==> src/rtl/mina_fetch_unit_pkg.sv <==
// Shared types for the mina instruction fetch front end.
package mina_fetch_unit_pkg;

   typedef logic [31:0] u32_t;

   typedef struct packed {
      u32_t ia_plus_4;
      u32_t ir;
   } id_params_t;

   localparam u32_t IA_STEP = 32'd4;

   function automatic u32_t word_align(input u32_t a);
      return {a[31:2], 2'b00};
   endfunction

endpackage

==> src/rtl/mina_fetch_unit_if.sv <==
// Fetch unit bus bundle: IMEM req/gnt/rvalid, redirect strobe and IF/ID handshake.
interface mina_fetch_unit_if;
   import mina_fetch_unit_pkg::*;

   logic       imem_req;
   u32_t       imem_addr;
   logic       imem_gnt;
   logic       imem_rvalid;
   u32_t       imem_rdata;
   logic       redirect_valid;
   u32_t       redirect_ia;
   logic       id_valid;
   logic       id_ready;
   id_params_t id_params;

   modport master (
      output imem_req, imem_addr, id_valid, id_params,
      input  imem_gnt, imem_rvalid, imem_rdata,
      input  redirect_valid, redirect_ia, id_ready
   );

   modport slave (
      input  imem_req, imem_addr, id_valid, id_params,
      output imem_gnt, imem_rvalid, imem_rdata,
      output redirect_valid, redirect_ia, id_ready
   );

endinterface

==> src/rtl/mina_fetch_unit_fifo.sv <==
// Generic synchronous FIFO with clear; push and pop together are legal when full.
module mina_fifo #(
   parameter int WIDTH = 32,
   parameter int DEPTH = 4
) (
   input  logic                       clk,
   input  logic                       rst_n,
   input  logic                       push_i,
   input  logic [WIDTH-1:0]           wdata_i,
   input  logic                       pop_i,
   input  logic                       clear_i,
   output logic [WIDTH-1:0]           rdata_o,
   output logic [$clog2(DEPTH+1)-1:0] count_o,
   output logic                       empty_o,
   output logic                       full_o
);
   localparam int AW = $clog2(DEPTH);
   localparam int CW = $clog2(DEPTH+1);

   logic [WIDTH-1:0] mem_q [DEPTH];
   logic [AW-1:0]    wptr_q;
   logic [AW-1:0]    rptr_q;
   logic [CW-1:0]    cnt_q;
   logic             do_push;
   logic             do_pop;

   assign empty_o = (cnt_q == '0);
   assign full_o  = (cnt_q == CW'(DEPTH));
   assign count_o = cnt_q;
   assign rdata_o = mem_q[rptr_q];
   assign do_pop  = pop_i && !empty_o;
   assign do_push = push_i && (!full_o || do_pop);

   always_ff @(posedge clk or negedge rst_n) begin
      if (!rst_n) begin
         for (int i = 0; i < DEPTH; i++) mem_q[i] <= '0;
         wptr_q <= '0;
         rptr_q <= '0;
         cnt_q  <= '0;
      end else if (clear_i) begin
         wptr_q <= '0;
         rptr_q <= '0;
         cnt_q  <= '0;
      end else begin
         if (do_push) begin
            mem_q[wptr_q] <= wdata_i;
            wptr_q        <= wptr_q + AW'(1);
         end
         if (do_pop) rptr_q <= rptr_q + AW'(1);
         cnt_q <= cnt_q + CW'(do_push) - CW'(do_pop);
      end
   end

endmodule

==> src/rtl/mina_fetch_unit.sv <==
// Instruction fetch front end: credit-limited IMEM issue, prefetch FIFO,
// redirect with squash of in-flight responses.
module mina_fetch_unit
   import mina_fetch_unit_pkg::*;
#(
   parameter u32_t RESET_IA        = 32'h0000_0000,
   parameter int   FIFO_DEPTH      = 4,
   parameter int   MAX_OUTSTANDING = 2
) (
   input logic               clk,
   input logic               rst_n,
   mina_fetch_unit_if.master fe
);
   localparam int OW = $clog2(MAX_OUTSTANDING+1);
   localparam int CW = $clog2(FIFO_DEPTH+1);

   u32_t          ia_q, ia_d;
   u32_t          resp_ia_q, resp_ia_d;
   logic [OW-1:0] live_q, live_d;
   logic [OW-1:0] stale_q, stale_d;
   logic [CW-1:0] fifo_cnt;
   logic          fifo_empty;
   logic          fifo_full;
   logic          credit_ok;
   logic          room_ok;
   logic          take;
   logic          resp;
   logic          resp_live;
   logic          push;
   logic          pop;
   id_params_t    push_data;
   id_params_t    head;

   // room_ok reserves a FIFO slot for every live request, so pushes never overflow
   assign credit_ok = (32'(live_q) + 32'(stale_q)) < 32'(MAX_OUTSTANDING);
   assign room_ok   = (32'(fifo_cnt) + 32'(live_q)) < 32'(FIFO_DEPTH);

   assign fe.imem_req  = rst_n && !fe.redirect_valid && credit_ok && room_ok;
   assign fe.imem_addr = ia_q;
   assign fe.id_valid  = !fifo_empty && !fe.redirect_valid;
   assign fe.id_params = head;

   assign take      = fe.imem_req && fe.imem_gnt;
   assign resp      = fe.imem_rvalid && (live_q != '0 || stale_q != '0);
   assign resp_live = resp && (stale_q == '0);
   assign push      = resp_live && !fe.redirect_valid;
   assign pop       = fe.id_valid && fe.id_ready;
   assign push_data = '{ia_plus_4: resp_ia_q + IA_STEP, ir: fe.imem_rdata};

   always_comb begin
      ia_d      = ia_q;
      resp_ia_d = resp_ia_q;
      live_d    = live_q;
      stale_d   = stale_q;
      if (fe.redirect_valid) begin
         ia_d      = word_align(fe.redirect_ia);
         resp_ia_d = word_align(fe.redirect_ia);
         stale_d   = stale_q + live_q - OW'(resp);
         live_d    = '0;
      end else begin
         if (take) ia_d = ia_q + IA_STEP;
         if (resp_live) resp_ia_d = resp_ia_q + IA_STEP;
         stale_d = stale_q - OW'(resp && !resp_live);
         live_d  = live_q + OW'(take) - OW'(resp_live);
      end
   end

   always_ff @(posedge clk or negedge rst_n) begin
      if (!rst_n) begin
         ia_q      <= RESET_IA;
         resp_ia_q <= RESET_IA;
         live_q    <= '0;
         stale_q   <= '0;
      end else begin
         ia_q      <= ia_d;
         resp_ia_q <= resp_ia_d;
         live_q    <= live_d;
         stale_q   <= stale_d;
      end
   end

   mina_fifo #(
      .WIDTH ($bits(id_params_t)),
      .DEPTH (FIFO_DEPTH)
   ) u_fifo (
      .clk     (clk),
      .rst_n   (rst_n),
      .push_i  (push),
      .wdata_i (push_data),
      .pop_i   (pop),
      .clear_i (fe.redirect_valid),
      .rdata_o (head),
      .count_o (fifo_cnt),
      .empty_o (fifo_empty),
      .full_o  (fifo_full)
   );

   rvalid_expected: assert property (@(posedge clk) disable iff (!rst_n)
      fe.imem_rvalid |-> (live_q != '0 || stale_q != '0));

   no_overflow: assert property (@(posedge clk) disable iff (!rst_n)
      push |-> (!fifo_full || pop));

   stale_bound: assert property (@(posedge clk) disable iff (!rst_n)
      (32'(live_q) + 32'(stale_q)) <= 32'(MAX_OUTSTANDING));

endmodule

==> src/flat_wrapper.sv <==
// flat-port wrapper written by rule: the top's interface ports become plain ports
module mina_fetch_unit_flat import mina_fetch_unit_pkg::*;
#(
   parameter u32_t RESET_IA        = 32'h0000_0000,
   parameter int   FIFO_DEPTH      = 4,
   parameter int   MAX_OUTSTANDING = 2
)
  (clk, rst_n, fe_imem_req, fe_imem_addr, fe_id_valid, fe_id_params, fe_imem_gnt, fe_imem_rvalid, fe_imem_rdata, fe_redirect_valid, fe_redirect_ia, fe_id_ready);
  mina_fetch_unit_if fe_i ();
  input logic clk;
  input logic rst_n;
  output wire logic [$bits(fe_i.imem_req)-1:0] fe_imem_req;
  output wire logic [$bits(fe_i.imem_addr)-1:0] fe_imem_addr;
  output wire logic [$bits(fe_i.id_valid)-1:0] fe_id_valid;
  output wire logic [$bits(fe_i.id_params)-1:0] fe_id_params;
  input wire logic [$bits(fe_i.imem_gnt)-1:0] fe_imem_gnt;
  input wire logic [$bits(fe_i.imem_rvalid)-1:0] fe_imem_rvalid;
  input wire logic [$bits(fe_i.imem_rdata)-1:0] fe_imem_rdata;
  input wire logic [$bits(fe_i.redirect_valid)-1:0] fe_redirect_valid;
  input wire logic [$bits(fe_i.redirect_ia)-1:0] fe_redirect_ia;
  input wire logic [$bits(fe_i.id_ready)-1:0] fe_id_ready;
  assign fe_imem_req = fe_i.imem_req;
  assign fe_imem_addr = fe_i.imem_addr;
  assign fe_id_valid = fe_i.id_valid;
  assign fe_id_params = fe_i.id_params;
  assign fe_i.imem_gnt = fe_imem_gnt;
  assign fe_i.imem_rvalid = fe_imem_rvalid;
  assign fe_i.imem_rdata = fe_imem_rdata;
  assign fe_i.redirect_valid = fe_redirect_valid;
  assign fe_i.redirect_ia = fe_redirect_ia;
  assign fe_i.id_ready = fe_id_ready;
  mina_fetch_unit #(.RESET_IA(RESET_IA), .FIFO_DEPTH(FIFO_DEPTH), .MAX_OUTSTANDING(MAX_OUTSTANDING)) u_core (.clk(clk), .rst_n(rst_n), .fe(fe_i));
endmodule
==> config.mk <==
export PLATFORM = asap7
export DESIGN_NAME = mina_fetch_unit_flat
export DESIGN_NICKNAME = d
export VERILOG_FILES = /design/src/rtl/mina_fetch_unit_pkg.sv /design/src/rtl/mina_fetch_unit_if.sv /design/src/rtl/mina_fetch_unit_fifo.sv /design/src/rtl/mina_fetch_unit.sv /design/src/flat_wrapper.sv
export SDC_FILE = /design/constraint.sdc
export NUM_CORES = 1
export LEC_CHECK = 0
export BUFFER_PORTS_ARGS = -buffer_cell BUFx4_ASAP7_75t_R
export CELL_PAD_IN_SITES_DETAIL_PLACEMENT = 2
export CELL_PAD_IN_SITES_GLOBAL_PLACEMENT = 2
export CORE_UTILIZATION = 37
export CORNER = BC
export CTS_CLUSTER_DIAMETER = 8
export DETAILED_ROUTE_END_ITERATION = 6
export PLACE_DENSITY = 0.88
export SLEW_MARGIN = 40
export SYNTH_ARGS = -nofsm -noshare
export SYNTH_HDL_FRONTEND = slang
export SYNTH_HIERARCHICAL = 1
export SYNTH_MINIMUM_KEEP_SIZE = 0
export SYNTH_SLANG_ARGS = --single-unit
==> constraint.sdc <==
# times in ps, capacitances in fF
create_clock -name clk -period 285 [get_ports clk]
set_input_delay 71.25 -clock clk [delete_from_list [all_inputs] [get_ports clk]]
set_output_delay 71.25 -clock clk [all_outputs]
set_load 0.5 [all_outputs]
==> impl_metrics.toml <==
[status]
status = "finished with violations"
violations = "setup timing"

[power_and_ir_drop]
leakagePower_nw = 207
ir_worst_vdd_v = 0.00775
p_per_area_nw_per_um2 = 14500

[final_layout]
drive_gt1_share_pct = 37.0
mostFrequentLayoutCells = "327 x DFFASRHQNx1, 327 x TIEHIx1, 303 x INVx1"
diodes = 0
nets = 2652
area_delta_synth_final_pct = 22.7
fillers = 4491

[die]
io_pins = 168
coreArea_um2 = 751
rows = 101
die_h_um = 29.6
die_area_um2 = 875
start_util_pct = 37.5
die_w_um = 29.6

[place]
port-buffer-count = 163
gp_congestion = 0.561
pre_cts_ws_ps = 1.74
dp_hpwl_um = 5200

[sta]
clock_skew_ps = 12.5
worst_slew_pin_slew_ps = 168
fin_ws_ps = -41.3
finalSetupViolCount = 64
timing.fmax_mhz = 3060
hold_viol = 0
hold_slack_ps = 13.6
slew_headroom_pct = 47.4
post-route-period-util_pct = 114
min_period_ps = 326
rsz0062_at_grt = "true"
drv_slew = 0

[routing]
drt.antenna.violating_nets = 0
wl_m4_um = 754
m2Wirelength_um = 3170
drtPass1Iterations = 4
route.detailed.drc = 0
via_per_inst = 7.91
wl_per_cell_um = 2.99
drt_iter0_markers = 499
wl_m3_um = 4510
vias = 22600
drt-total-wl_um = 8560

[setup_path]
crit_required_ps = 214
cp.arrival_ps = 255
crit_type = "reg -> out"
path_max_fanout = 14
endpoint_kind = "output port"
start_kind = "flop"

[global_routing]
grt_first_pass_wirelength_um = 12700
overflow = 0
grtUsageTotal_pct = 11.4
grt_pass1_vias = 21700
grt_max_degree = 121

[logic_synthesis]
syn_inst = 2064
avgSynthCellArea_um2 = 0.136
yosysWarnings = 34
syn_area_um2 = 281

[cts]
cts_tree = "done"
clk_latency_ps = 82
cts.htree.levels = 1
cts_buffers = 30
cts-root-buf = "BUFx8"
clock_sinks = 327
clkTransAtPathRegs_ps = 12
clock_path_buffers = 3

[worst_hold_path]
hold_class = "in -> reg"

[flow_run]
max-cap-violations = 0
-- path summary, 6_finish.rpt --
path | startpoint | to | slack (ps) | depth (start not counted)
max in group asynchronous | rst_n | u_core/u_fifo/mem_q[109]$_DFFE_PN0P_ | 135 | 5
max reg2reg | u_core/u_fifo/count_o[2]$_DFF_PN0_ | u_core/u_fifo/mem_q[139]$_DFFE_PN0P_ | 4 | 10
min in group asynchronous | rst_n | u_core/u_fifo/mem_q[74]$_DFFE_PN0P_ | 17 | 3
min reg2reg | u_core/u_fifo/mem_q[219]$_DFFE_PN0P_ | u_core/u_fifo/mem_q[219]$_DFFE_PN0P_ | 40 | 1
max | u_core/u_fifo/rptr_q[0]$_DFFE_PN0P_ | fe_id_params[22] | -41 | 7
min | fe_redirect_ia[9] | u_core/fe.imem_addr[9]$_DFFE_PN0P_ | 14 | 2
-- registers in the layout (all words and copies together) (netlist names) --
signal	cells
u_core/u_fifo/mem_q	256
u_core/fe.imem_addr	30
u_core/resp_ia_q	30
u_core/u_fifo/count_o	3
u_core/live_q	2
u_core/stale_q	2
u_core/u_fifo/rptr_q	2
u_core/u_fifo/wptr_q	2
-- routing by layer --
layer / global-route usage (%) / up-vias / share of wire (%)
M7: 0 / - / 0
M6: 0 / 0 / 0
M5: 1.26 / 0 / 1.4
M4: 2.17 / 120 / 8.8
M3: 25.2 / 1512 / 53
M2: 26.4 / 13200 / 37
M1: - / 7803 / -
-- cell type report --
type | count | area [µm²] | share of cell area, %
clock inverters | 21 | 4.69 | 1.36
inverters | 309 | 13.6 | 3.95
repair buffers | 339 | 41.2 | 11.9
clock buffers | 35 | 10.2 | 2.96
flip-flops and latches | 327 | 124 | 35.9
tie cells | 337 | 14.7 | 4.27
well taps | 253 | 7.38 | 2.14
multi-input cells | 1237 | 130 | 37.5
-- where the power goes --
group	internal (W)	switching [W]	leakage [nW]
registers	0.00143	0.000108	34.4
clock network	0.00110	0.000866	12.5
logic	0.000813	0.000684	161
total	0.00335	0.00166	207
-- worst max-delay path: stages (launching register included) --
cell and delay (ps):
DFFASRHQNx1 42, BUFx6f 21, BUFx12f 17, BUFx12f 17, NAND2x1 7, OA211x2 26, AO21x1 16, BUFx4 18
-- what timing repair did --
item / in CTS / in global routing
resized for setup: 140 / 63
setup buffers: 14 / 9
hold buffers: 2 / 0
setup endpoints to repair: 65 / 71
cloned: 16 / 4
endpoints found under the hold margin: 6 / 0
pin swaps: 33 / 56
-- metrics by stage --
stage | setup TNS (ps) | utilization (%) | cells | total power (W) | instance area [µm²]
final | -2258 | 46.0 | 2858 | 0.00501 | 345
after global routing | -2750 | 46.0 | 2858 | 0.00515 | 345
after CTS | -2418 | 45.3 | 2841 | 0.00498 | 340
after detailed placement | 0 | 42.2 | 2753 | 0.00299 | 317
after global placement | 0 | 42.2 | 2753 | 0.00295 | 317
after floorplan | 0 | - | 2398 | 0.00245 | 296
Note: power is estimated with default switching activity, not from simulation.
